[src/rtl/spram_req_ctrl_pkg.sv]
// Shared types and defaults for the single-port RAM request controller.
package spram_req_ctrl_pkg;

   localparam int DEF_DATA_WIDTH = 32;
   localparam int DEF_DEPTH      = 128;

   typedef enum logic {
      ST_INIT = 1'b0,
      ST_RUN  = 1'b1
   } state_t;

endpackage

[src/rtl/spram_resp_fifo.sv]
// Two-entry read-response FIFO; push and pop in the same cycle are legal even when full.
module spram_resp_fifo
   import spram_req_ctrl_pkg::*;
#(
   parameter int WIDTH = DEF_DATA_WIDTH
) (
   input  logic             clk,
   input  logic             rst,
   input  logic             push,
   input  logic [WIDTH-1:0] din,
   input  logic             pop,
   output logic [WIDTH-1:0] dout,
   output logic [1:0]       count
);

   logic [WIDTH-1:0] r_mem [2];
   logic             r_wr_ptr;
   logic             r_rd_ptr;
   logic [1:0]       r_count;
   logic             w_push;
   logic             w_pop;

   assign w_pop  = pop && (r_count != 2'd0);
   assign w_push = push && ((r_count != 2'd2) || w_pop);

   // NOTE: sequential state uses non-blocking assignments so every register samples pre-edge values.
   always_ff @(posedge clk) begin
      if (rst) begin
         r_wr_ptr <= 1'b0;
         r_rd_ptr <= 1'b0;
         r_count  <= 2'd0;
      end else begin
         if (w_push) r_wr_ptr <= ~r_wr_ptr;
         if (w_pop)  r_rd_ptr <= ~r_rd_ptr;
         case ({w_push, w_pop})
            2'b10:   r_count <= r_count + 2'd1;
            2'b01:   r_count <= r_count - 2'd1;
            default: r_count <= r_count;
         endcase
      end
   end

   // NOTE: storage is not reset; the count qualifies every entry, so stale data is never visible.
   always_ff @(posedge clk) begin
      if (w_push) r_mem[r_wr_ptr] <= din;
   end

   assign dout  = r_mem[r_rd_ptr];
   assign count = r_count;

endmodule

[src/rtl/spram_req_ctrl.sv]
// Request controller in front of a latency-1 single-port RAM: zero-fill sweep, then
// credit-limited read/write issue with an in-order 2-entry response FIFO.
module spram_req_ctrl
   import spram_req_ctrl_pkg::*;
#(
   parameter int DATA_WIDTH    = DEF_DATA_WIDTH,
   parameter int DEPTH         = DEF_DEPTH,
   parameter int INIT_ON_RESET = 1,
   localparam int AW           = $clog2(DEPTH)
) (
   input  logic                  clk,
   input  logic                  rst,
   input  logic                  req_valid,
   output logic                  req_ready,
   input  logic                  req_we,
   input  logic [AW-1:0]         req_addr,
   input  logic [DATA_WIDTH-1:0] req_wdata,
   output logic                  resp_valid,
   input  logic                  resp_ready,
   output logic [DATA_WIDTH-1:0] resp_rdata,
   output logic                  init_done,
   output logic                  ram_en,
   output logic                  ram_we,
   output logic [AW-1:0]         ram_addr,
   output logic [DATA_WIDTH-1:0] ram_din,
   input  logic [DATA_WIDTH-1:0] ram_dout
);

   localparam state_t        RST_STATE = (INIT_ON_RESET != 0) ? ST_INIT : ST_RUN;
   localparam logic [AW-1:0] LAST_ADDR = AW'(DEPTH - 1);

   state_t        r_state;
   state_t        w_state_next;
   logic [AW-1:0] r_sweep;
   logic          r_inflight;
   logic [1:0]    w_fifo_count;
   logic          w_pop;
   logic [2:0]    w_credit;
   logic          w_fire;

   assign resp_valid = (w_fifo_count != 2'd0);
   assign w_pop      = resp_valid && resp_ready;

   // A pop this cycle frees a slot, so readiness may follow resp_ready combinationally.
   assign w_credit  = {1'b0, w_fifo_count} + {2'b00, r_inflight} - {2'b00, w_pop};
   assign req_ready = !rst && (r_state == ST_RUN) && (w_credit < 3'd2);
   assign w_fire    = req_valid && req_ready;
   assign init_done = !rst && (r_state == ST_RUN);

   always_ff @(posedge clk) begin
      if (rst) begin
         r_state    <= RST_STATE;
         r_sweep    <= '0;
         r_inflight <= 1'b0;
      end else begin
         r_state    <= w_state_next;
         r_inflight <= w_fire && !req_we;
         if (r_state == ST_INIT) r_sweep <= r_sweep + AW'(1);
      end
   end

   // NOTE: every combinational output gets a default first so no path infers a latch.
   always_comb begin
      w_state_next = r_state;
      ram_en       = 1'b0;
      ram_we       = 1'b0;
      ram_addr     = req_addr;
      ram_din      = req_wdata;
      if (!rst) begin
         if (r_state == ST_INIT) begin
            ram_en   = 1'b1;
            ram_we   = 1'b1;
            ram_addr = r_sweep;
            ram_din  = '0;
            if (r_sweep == LAST_ADDR) w_state_next = ST_RUN;
         end else if (w_fire) begin
            ram_en = 1'b1;
            ram_we = req_we;
         end
      end
   end

   // RAM read data lands one cycle after the read fire, exactly when r_inflight is set.
   spram_resp_fifo #(
      .WIDTH (DATA_WIDTH)
   ) u_resp_fifo (
      .clk   (clk),
      .rst   (rst),
      .push  (r_inflight),
      .din   (ram_dout),
      .pop   (w_pop),
      .dout  (resp_rdata),
      .count (w_fifo_count)
   );

endmodule

[config.mk]
export PLATFORM = asap7
export DESIGN_NAME = spram_req_ctrl
export DESIGN_NICKNAME = d
export VERILOG_FILES = /design/src/rtl/spram_req_ctrl_pkg.sv /design/src/rtl/spram_resp_fifo.sv /design/src/rtl/spram_req_ctrl.sv
export SDC_FILE = /design/constraint.sdc
export NUM_CORES = 1
export LEC_CHECK = 0
export BUFFER_PORTS_ARGS = -buffer_cell BUFx2_ASAP7_75t_R
export CAP_MARGIN = 0
export CELL_PAD_IN_SITES_DETAIL_PLACEMENT = 0
export CELL_PAD_IN_SITES_GLOBAL_PLACEMENT = 1
export CORE_AREA = 0.8 0.8 12.6 12.8
export CORNER = WC
export CTS_BUF_LIST = BUFx16f_ASAP7_75t_R
export CTS_CLUSTER_DIAMETER = 5
export DETAILED_ROUTE_END_ITERATION = 10
export DIE_AREA = 0 0 13.4 13.6
export PLACE_DENSITY = 0.83
export SLEW_MARGIN = 20
export SYNTH_ARGS = -nofsm -noshare
export SYNTH_HDL_FRONTEND = slang
export SYNTH_SLANG_ARGS = --single-unit
export TNS_END_PERCENT = 5
[constraint.sdc]
# times in ps, capacitances in fF
create_clock -name clk -period 895 [get_ports clk]
set_clock_uncertainty 15 [all_clocks]
set_input_delay 89.5 -clock clk [delete_from_list [all_inputs] [get_ports clk]]
set_output_delay 89.5 -clock clk [all_outputs]
set_load 5 [all_outputs]
### After elaboration in Yosys (flattened, before gate mapping)

Memories as Yosys holds them, arrays and structs flattened. A register that Yosys moved wholly into a read port is not among the register bits.
Index checks and enable logic that the tools add are counted.

| cells by class | value |
|---|---|
| add/sub/neg operators | 5 |
| magnitude comparators | 1 |
| eq/ne operators | 4 |
| mux-type cells | 17 |
| bitwise gates (word level) | 2 |
| reductions and logical operators | 12 |

Operator list:

| cell | count |
|---|---|
| 32-bit 2-to-1 mux | 2 |
| 7-bit 2-to-1 mux | 2 |
| 1-bit 2-to-1 mux | 12 |
| 7-bit by 1-bit adder with 7-bit output, second input constant | 1 |
| 7-bit == test, second input constant | 1 |
| 1-bit logical AND | 7 |
| 2-bit case mux with 2 select lines | 1 |
| 2-bit nonzero test | 2 |
| 2-bit by 1-bit adder with 3-bit output | 1 |
| 3-bit by 2-bit less-than comparator with 1-bit output, second input constant | 1 |
| 3-bit by 1-bit subtractor with 3-bit output | 1 |
| 2-bit by 1-bit adder with 2-bit output, second input constant | 1 |
| 2-bit by 1-bit == test with 1-bit output, second input constant | 1 |
| 2-bit == test, second input constant | 1 |
| 1-bit zero test | 2 |
| 2-bit != test, second input constant | 1 |
| 1-bit NOT | 2 |
| 2-bit by 1-bit subtractor with 2-bit output, second input constant | 1 |
| 1-bit logical OR | 1 |

| word-level totals | value |
|---|---|
| register bits after elaboration | 13 |
| bits in writable memories | 64 |
| bits of input ports | 76 |
| output and inout port bits | 76 |
| word-level logic and storage cells | 48 |
| memories kept | 1 |

Memory list:

| name | words | width | read ports | clocked after Yosys merged registers in | write ports | line | text |
|---|---|---|---|---|---|---|---|
| u_resp_fifo.r_mem | 2 | 32 | 1 | 1 | 1 | spram_resp_fifo.sv:16 | `logic [WIDTH-1:0] r_mem [2];` |

### Longest topological paths before layout

Gate-level depths: netlist of the first run.

| depth | value |
|---|---|
| depth after elaboration | 9 |
| mapped depth | 6 |
| depth with buffers taken out | 4 |

### Modules after synthesis

From an unflattened synthesis of the first run, not the netlist that was laid out.

| second synthesis, totals | value |
|---|---|
| cell total of the unflattened synthesis | 443 |
| area, all modules | 56.206 µm² |

By module, submodules not included:

| module | times used | cells each | area an instance (µm²) | seq. area each (µm²) |
|---|---|---|---|---|
| spram_resp_fifo | 1 | 340 | 44.790 | 20.120 |
| spram_req_ctrl | 1 | 103 | 11.416 | 2.624 |

### Least setup slack after synthesis of the first run

Ideal clock, no wire load.

| timing | value |
|---|---|
| kind | in2out |
| start point | in rst |
| end point | out ram_addr[5] |
| arrival | 305.0 ps |
| data required time | 790.5 ps |
| path slack | 485.5 ps |
| stages on the path | 6 |
| path buffers | 2 |
| path through | BUFx4f -> INVx2 -> NAND2x2 -> BUFx3 -> NOR2x1 -> AO21x1 |

| on the way | value |
|---|---|
| cells in the longest elaborated chain, start to end | 1 |

RTL lines:

| item | line | text |
|---|---|---|
| start: declaration | spram_req_ctrl.sv:12 | `input logic rst,` |
| 7-bit 2-to-1 mux | spram_req_ctrl.sv:69 | `if (!rst) begin` |
| end: declaration | spram_req_ctrl.sv:24 | `output logic [AW-1:0] ram_addr,` |

Every way passes these cells.

==> results of run 1 <==
## per-layer routing
metal	share of wire [%]	wire, um
M2	39	466
M3	43	511
M4	8.1	97
M5	10	120
M6	0	0
M7	0	0
## area by class of cell
type	count	area, um^2
clock inverter	6	0.335
inverter	72	3.22
timing repair buffer	157	12.0
multi-input combinational	288	27.6
sequential	78	22.8
tap	88	2.57
clock buffer	10	3.21
fill	759	68.1
## power by group through the flow
stage / combinational (mW) / clock, mW / sequential (mW)
floorplan: 0.0165 / 0 / 0.0871
global placement: 0.0247 / 0 / 0.0874
detailed placement: 0.0248 / 0 / 0.0874
CTS: 0.0249 / 0.0955 / 0.0856
global route: 0.0263 / 0.0987 / 0.0856
finish: 0.0252 / 0.0941 / 0.0855
## registers in the layout (all words and copies together) (netlist names), named ones only
name,flops
r_sweep,7
u_resp_fifo.r_rd_ptr,1
r_state,1
r_inflight,1
u_resp_fifo.r_wr_ptr,1
u_resp_fifo.count,2
u_resp_fifo.r_mem,64
## synth_stat cells
library cell	number	area, um^2
OA211x2	1	0.117
INVx2	3	0.175
AO21x1	12	1.05
OR2x2	2	0.175
DFFHQNx1	78	22.7
OR3x1	37	3.24
BUFx2	19	1.39
OA21x2	69	7.04
AND3x1	39	3.41
BUFx4f	5	0.583
INVx3	1	0.0729
AND2x2	35	3.06
INVx1	68	2.97
NOR2x1	7	0.612
OR4x1	3	0.306
NAND2x2	2	0.292
BUFx6f	4	0.583
BUFx3	8	0.700
AOI21x1	4	0.467
NAND2x1	38	3.32
AO31x2	1	0.233
AND4x1	1	0.102
OA31x2	1	0.219
XOR2x2	1	0.160
OAI21x1	1	0.117
AO22x2	1	0.146
AO21x2	29	2.96
OR5x1	1	0.117
NOR2x2	2	0.292
AOI211x1	1	0.175
## worst max path at each step
stage / from / endpoint / slack [ps] / depth (start not counted)
2_1_floorplan: rst / ram_addr[5] / 485 / 6
3_3_place_gp: rst / ram_addr[1] / 361 / 6
3_5_place_dp: rst / ram_addr[2] / 355 / 6
4_1_cts: flip-flop / resp_rdata[22] / 295 / 4
5_1_grt: flip-flop / resp_rdata[22] / 283 / 4
6_report: flip-flop / resp_rdata[22] / 304 / 4
## metrics by stage
stage / area [um^2] / hold WS, ps
6_report: 71.7 / 41.8
5_1_grt: 71.7 / 41.8
4_1_cts: 70.9 / 39.6
3_5_place_dp: 67.4 / 73.6
3_3_place_gp: 67.4 / 72.1
2_1_floorplan: 56.8 / 67.1
## logic make-up after synthesis
kind of cell    Yosys count  synth area share [%]
buf+inv                 108                  11.4
xor+xnor                  1                 0.282
simple gates            167                  26.3
flops                    78                  40.0
compound gates          120                  22.0
==> out/results.txt, run 1 <==
status = finished, final reports clean
largest net degree at the start of global routing = 48
Final Power = 0.205 mW
GR peak layer = M2
Tcrit/Tclk final = 66.1%
GPL Wtd Cong = 0.587
VDD IR max = 0.923 mV
pwr dens = 2860 nW/um^2
Max clock buf depth = 2
reg2reg start = u_resp_fifo.count[1]
register area share after synthesis = 40.0%
Psw = 0.0467 mW
I/O Buffers = 151
ant diodes = 0
vias in the first global route = 4279
first-pass GRT wire length = 1900 um
Syn Inst Count = 474
core area = 140 um^2
CP delay by family, top = flip-flops
Seq pwr share = 41.8%
Worst Setup End Kind = output port
Final ANT Viol Nets = 0
WS Path Type = reg2out
share of layout cells above drive strength 1 = 52.5%
clock root cell = BUFx16f
drt total wl = 1200 um
commonest non-fill, non-tap cell in the layout = BUFx2
DR vias = 4378
Tmin final = 591 ps
CP max stage delay = 194 ps
YS warnings = 1
fin. max-slew vios = 0
Mapped Nets = 550
Slew @ Worst Pin = 233 ps
TritonRoute pass-1 iters = 2
static leakage = 1030 nW
final worst slack = 304 ps
Int Power = 0.157 mW
M4 Use GR = 3.29%
dpl hpwl = 836 um
Worst Hold End = r_state
critical path required time = 791 ps
CP Max Fanout = 45
FF-to-FF setup slack = 391 ps
P&R area growth vs syn = 26.2%
# IOs = 152
Inst Count DP = 679
setup_tns = 0 ps
crit-path cells = BUFx2, NAND2x1, OA21x2, BUFx2
die width = 13.4 um
average routed wire per standard cell = 1.71 um
Max Cap Viol = 0
Die Height = 13.6 um
Worst Hold Path Cells = 2
Hold Vio Cnt, Final = 0
highest achievable clock rate = 1690 MHz
Detailed Route Iter0 Violations = 60
share of power burned in the clock network = 46.0%
Mapped Area = 56.8 um^2
clock-pin slew on the worst setup and hold paths = 15 ps
R2R depth = 4
# rows = 44
Final Util = 51.3%
total grt overflow = 0
worst skew pair latency = 65 ps
Crit-path slowest cell = DFFHQNx3
Netlist cell types = 30
non-filler cells, final = 699
most frequent cells in the layout = 153 x BUFx2, 76 x DFFHQNx1, 70 x INVx1, 69 x OA21x2, 39 x AND3x1
switching share of total power = 22.8%
Resized cells post-CTS = 0
GR Util M2 = 17.3%
Syn Area/Cell = 0.120 um^2
CP most frequent cell = BUFx2
final setup fails = 0
DRC Markers = 0
vias per std cell = 6.26
M3 Track Usage GR = 15.3%
crit start category = flip-flop
reg-to-reg endpoint = u_resp_fifo.r_mem[1][28]
worst slew margin relative to its limit = 27.1%
H-tree Lvls = 3
Hold Crit Start = rst
total CTS buffers = 9
Setup Buffers After CTS = 0
FF+latch count, synth = 78
CTS tree = done
clk sinks = 78
WP buf/inv = 2
unrepaired setup endpoints after global routing = no
aggregate global-route resource usage = 8.24%
hold_buf cts = 0
Comb power frac = 12.3%
dpl ws = 355 ps
DIE AREA = 182 um^2
Initial Utilization = 40.6%
final net count = 682
worst min path class = in2reg
Crit path arrival time = 487 ps
Power figures use the tool's default switching activity.
==> run 2, diff against run 1 <==
--- a/config.mk
+++ b/config.mk
@@ -9,13 +9,13 @@
 export CAP_MARGIN = 0
 export CELL_PAD_IN_SITES_DETAIL_PLACEMENT = 0
 export CELL_PAD_IN_SITES_GLOBAL_PLACEMENT = 1
-export CORE_AREA = 0.8 0.8 12.6 12.8
+export CORE_AREA = 0.8 0.8 13.7 13.9
 export CORNER = WC
 export CTS_BUF_LIST = BUFx16f_ASAP7_75t_R
 export CTS_CLUSTER_DIAMETER = 5
 export DETAILED_ROUTE_END_ITERATION = 10
-export DIE_AREA = 0 0 13.4 13.6
-export PLACE_DENSITY = 0.83
+export DIE_AREA = 0 0 14.5 14.7
+export PLACE_DENSITY = 0.74
 export SLEW_MARGIN = 20
 export SYNTH_ARGS = -nofsm -noshare
 export SYNTH_HDL_FRONTEND = slang
==> constraint.sdc (replaced) <==
# times in ps, capacitances in fF
create_clock -name clk -period 520 [get_ports clk]
set_clock_uncertainty 15 [all_clocks]
set_input_delay 52 -clock clk [delete_from_list [all_inputs] [get_ports clk]]
set_output_delay 52 -clock clk [all_outputs]
set_load 5 [all_outputs]
==> out/results.txt, run 2 (synthesis results as in run 1) <==
vias in the first global route = 4372
Hold Vio Cnt, Final = 0
clock-pin slew on the worst setup and hold paths = 16 ps
M4 wire len = 86 um
Max Cap Viol = 0
ant diodes = 0
Initial Utilization = 34.1%
Detailed Route Iter0 Violations = 134
most frequent cells in the layout = 154 x BUFx2, 76 x DFFHQNx1, 69 x INVx1, 69 x OA21x2, 39 x AND3x1
R2R depth = 5
Slew @ Worst Pin = 211 ps
GPL Wtd Cong = 0.539
critical path required time = 453 ps
I/O Buffers = 151
DR WL M3 = 552 um
dpl hpwl = 885 um
Routed M2 length = 495 um
highest achievable clock rate = 2100 MHz
drt total wl = 1270 um
Tcrit/Tclk final = 91.5%
fin. max-slew vios = 0
total CTS buffers = 9
worst slew margin relative to its limit = 34.1%
VDD IR max = 2.18 mV
DRC Markers = 0
Worst Setup End Kind = output port
crit start category = flip-flop
Hold Crit Start = req_we
Setup Buffers After CTS = 0
average routed wire per standard cell = 1.79 um
final net count = 684
Worst Hold End = r_inflight
most flop-heavy register = u_resp_fifo.r_mem
vias per std cell = 6.16
Crit path arrival time = 409 ps
die width = 14.5 um
worst min path class = in2reg
top sig layer = M5
pwr dens = 4910 nW/um^2
reg-to-reg endpoint = u_resp_fifo.r_mem[1][29]
core area = 167 um^2
share of layout cells above drive strength 1 = 52.9%
unrepaired setup endpoints after global routing = no
largest net degree at the start of global routing = 40
aggregate global-route resource usage = 7.22%
FF-to-FF setup slack = 88 ps
total grt overflow = 0
setup_tns = 0 ps
TritonRoute pass-1 iters = 4
crit-path cells = BUFx5, NAND2x1, OA21x2, BUFx2
commonest non-fill, non-tap cell in the layout = BUFx2
status = finished, final reports clean
max reg flops = 64
clk sinks = 78
Die Height = 14.7 um
reg2reg start = u_resp_fifo.count[1]
final setup fails = 0
Tmin final = 476 ps
CP max stage delay = 144 ps
Max clock buf depth = 2
CTS tree = done
# IOs = 152
Resized cells post-CTS = 0
static leakage = 1030 nW
DR vias = 4364
WS Path Type = reg2out
Crit-path slowest cell = DFFHQNx3
first-pass GRT wire length = 1990 um
Final ANT Viol Nets = 0
DIE AREA = 213 um^2
Final Power = 0.352 mW
CP Max Fanout = 25
H-tree Lvls = 3
worst skew pair latency = 66 ps
P&R area growth vs syn = 26.3%
# rows = 48
clock root cell = BUFx16f
Worst Hold Path Cells = 3
final hold slack = 3.26 ps
hold_buf cts = 0
run 2: cell count changes in the layout (fill, tap and decap cells not counted), sizes merged:
cell	previous run	this run
BUF	167	169
run 2: layout make-up:
cell class	count	area [um^2]
fillers	889	94.8
clock inverters	6	0.335
multi-input cells	288	27.6
inverters	72	3.22
clock buffers	10	3.21
repair buffers	159	11.8
flip-flops and latches	78	22.8
well taps	96	2.80
run 2: worst max path at each step:
stage	from	to	slack, ps	depth (start not counted)
after floorplan	u_resp_fifo.count[0]	ram_we	159	5
after global placement	u_resp_fifo.count[1]	u_resp_fifo.r_mem[1][17]	90	5
after detailed placement	u_resp_fifo.count[1]	u_resp_fifo.r_mem[1][29]	85	5
after CTS	r_state	ram_din[15]	46	4
after global routing	r_state	ram_din[13]	29	4
final	flip-flop	resp_rdata[20]	44	4
run 2: critical path: cells and delay by family, from the launching register on:
kind | cells | cell delay (ps)
and+or+nand+nor | 1 | 29
buffers and inverters | 2 | 122
DFF | 1 | 144
AOI/OAI and AO/OA | 1 | 34
run 2: per-layer routing:
| metal | global-route usage [%] | vias to the layer above |
|---|---|---|
| M1 | - | 1797 |
| M2 | 15.2 | 2196 |
| M3 | 13.4 | 240 |
| M4 | 2.78 | 131 |
| M5 | 4.14 | 0 |
| M6 | 0 | 0 |
| M7 | 0 | - |
run 2: where the power goes:
group	switching, mW	internal (mW)
Sequential	0.00236	0.144
Clock	0.0579	0.105
Combinational	0.0211	0.0206
Total	0.0814	0.270
run 2: stage by stage:
| step | cells | setup WS, ps | instance area [um^2] | utilization, % |
|---|---|---|---|---|
| floorplan | 474 | 159 | 56.8 | - |
| global placement | 693 | 90.1 | 68.2 | 41.0 |
| detailed placement | 693 | 85.5 | 68.2 | 41.0 |
| CTS | 709 | 46.3 | 71.8 | 43.1 |
| global route | 709 | 29.3 | 71.8 | 43.1 |
| finish | 709 | 44.3 | 71.8 | 43.1 |
==> run 3, diff against run 2 <==
--- a/config.mk
+++ b/config.mk
@@ -5,16 +5,16 @@
 export SDC_FILE = /design/constraint.sdc
 export NUM_CORES = 1
 export LEC_CHECK = 0
-export BUFFER_PORTS_ARGS = -buffer_cell BUFx2_ASAP7_75t_R
+export BUFFER_PORTS_ARGS = -buffer_cell BUFx4_ASAP7_75t_R
 export CAP_MARGIN = 0
 export CELL_PAD_IN_SITES_DETAIL_PLACEMENT = 0
 export CELL_PAD_IN_SITES_GLOBAL_PLACEMENT = 1
-export CORE_AREA = 0.8 0.8 13.7 13.9
+export CORE_AREA = 0.8 0.8 12.6 15.1
 export CORNER = WC
 export CTS_BUF_LIST = BUFx16f_ASAP7_75t_R
 export CTS_CLUSTER_DIAMETER = 5
 export DETAILED_ROUTE_END_ITERATION = 10
-export DIE_AREA = 0 0 14.5 14.7
+export DIE_AREA = 0 0 13.4 15.9
 export PLACE_DENSITY = 0.74
 export SLEW_MARGIN = 20
 export SYNTH_ARGS = -nofsm -noshare
==> out/results.txt, run 3 (synthesis results as in run 1) <==
Crit-path slowest cell = DFFHQNx1
vias per std cell = 6.03
clk sinks = 78
DR vias = 4334
crit start category = flip-flop
clock root cell = BUFx16f
Tcrit/Tclk final = 93.0%
Worst Setup End Kind = output port
worst min path class = in2reg
worst skew pair latency = 66 ps
total CTS buffers = 9
die width = 13.4 um
multi-input logic area = 27.6 um^2
Resized cells post-CTS = 0
placed cell area = 73.0 um^2
I/O Buffers = 151
highest achievable clock rate = 2070 MHz
Final Power = 0.373 mW
drt total wl = 1250 um
crit-path cells = NAND2x2, BUFx5, NOR2x1, AO21x1, BUFx4
CTS tree = done
first-pass GRT wire length = 2010 um
Hold Vio Cnt, Final = 0
static leakage = 1200 nW
layout filler cell count = 897
total grt overflow = 0
largest net degree at the start of global routing = 47
clock-pin slew on the worst setup and hold paths = 15 ps
CP max stage delay = 121 ps
worst slew margin relative to its limit = 35.2%
Final Instance Area = 76.9 um^2
max reg flops = 64
DIE AREA = 213 um^2
most frequent cells in the layout = 151 x BUFx4, 76 x DFFHQNx1, 69 x OA21x2, 68 x INVx1, 39 x AND3x1
H-tree Lvls = 3
CP Max Fanout = 46
VDD IR max = 1.98 mV
share of layout cells above drive strength 1 = 53.2%
pwr dens = 4850 nW/um^2
final setup fails = 0
DRC Markers = 0
hold_buf cts = 0
aggregate global-route resource usage = 7.43%
TritonRoute pass-1 iters = 3
Slew @ Worst Pin = 207 ps
Setup Buffers After CTS = 0
Reg area = 22.8 um^2
FF-to-FF setup slack = 102 ps
P&R area growth vs syn = 35.3%
Crit path arrival time = 416 ps
status = finished, final reports clean
core area = 165 um^2
dpl hpwl = 905 um
Final Util = 46.5%
ant diodes = 0
most flop-heavy register = u_resp_fifo.r_mem
Initial Utilization = 34.4%
# rows = 52
WP buf/inv = 2
average routed wire per standard cell = 1.74 um
Max clock buf depth = 2
fin. max-slew vios = 0
vias in the first global route = 4211
# IOs = 152
Tmin final = 483 ps
commonest non-fill, non-tap cell in the layout = BUFx4
CP delay by family, top = buffers and inverters
critical path required time = 453 ps
GPL Wtd Cong = 0.551
WS Path Type = reg2out
unrepaired setup endpoints after global routing = no
setup_tns = 0 ps
Final ANT Viol Nets = 0
Max Cap Viol = 0
Detailed Route Iter0 Violations = 81
final net count = 686
Die Height = 15.9 um
==> run 3: cell count changes in the layout (fill, tap and decap cells not counted), sizes merged <==
cell | previous run | this run
BUF | 169 | 172
INV | 78 | 77
==> run 3: cell type report <==
class,instances,area share (%)
sequential,78,29.7
timing repair buffer,161,21.3
multi-input combinational,288,35.9
inverter,72,4.19
clock buffer,11,4.59
clock inverter,5,0.436
tap,104,3.94
==> run 3: worst paths after layout <==
path,end,cells past startpoint,start
worst max register to register,u_resp_fifo.r_mem[1][11],5,u_resp_fifo.count[1]
worst max-delay path,ram_addr[0],5,r_state
worst min register to register,r_sweep[6],1,r_sweep[6]
worst min-delay path,r_state,2,rst
==> run 3: stage by stage <==
step | setup slack, ps | cells | hold slack [ps]
after global placement | 105 | 703 | 71.0
after detailed placement | 101 | 703 | 70.4
final | 36.6 | 719 | 4.17
after global routing | 18.0 | 719 | 2.77
after CTS | 31.5 | 719 | 1.62
after floorplan | 159 | 474 | 47.6
==> run 3: power breakdown <==
| part | internal [mW] | switching, mW | total (mW) | leakage, nW |
|---|---|---|---|---|
| clock network | 0.115 | 0.0606 | 0.176 | 82.4 |
| registers | 0.144 | 0.00236 | 0.147 | 220 |
| logic | 0.0281 | 0.0212 | 0.0501 | 902 |
==> run 3: worst register-to-register path, stage by stage, from the launching register on <==
cell,delay (ps)
DFFHQNx1,109
INVx1,31
AO31x2,43
BUFx2,105
OR3x1,62
OA21x2,33
==> run 3: metal layers <==
metal	share of wire (%)	wire, um	up-vias	GRT usage, %
M1	-	-	1801	-
M2	41	507	2219	15.7
M3	44	548	252	13.9
M4	11	141	62	4.21
M5	4.0	50	0	2.75
M6	0	0	0	0
M7	0	0	-	0
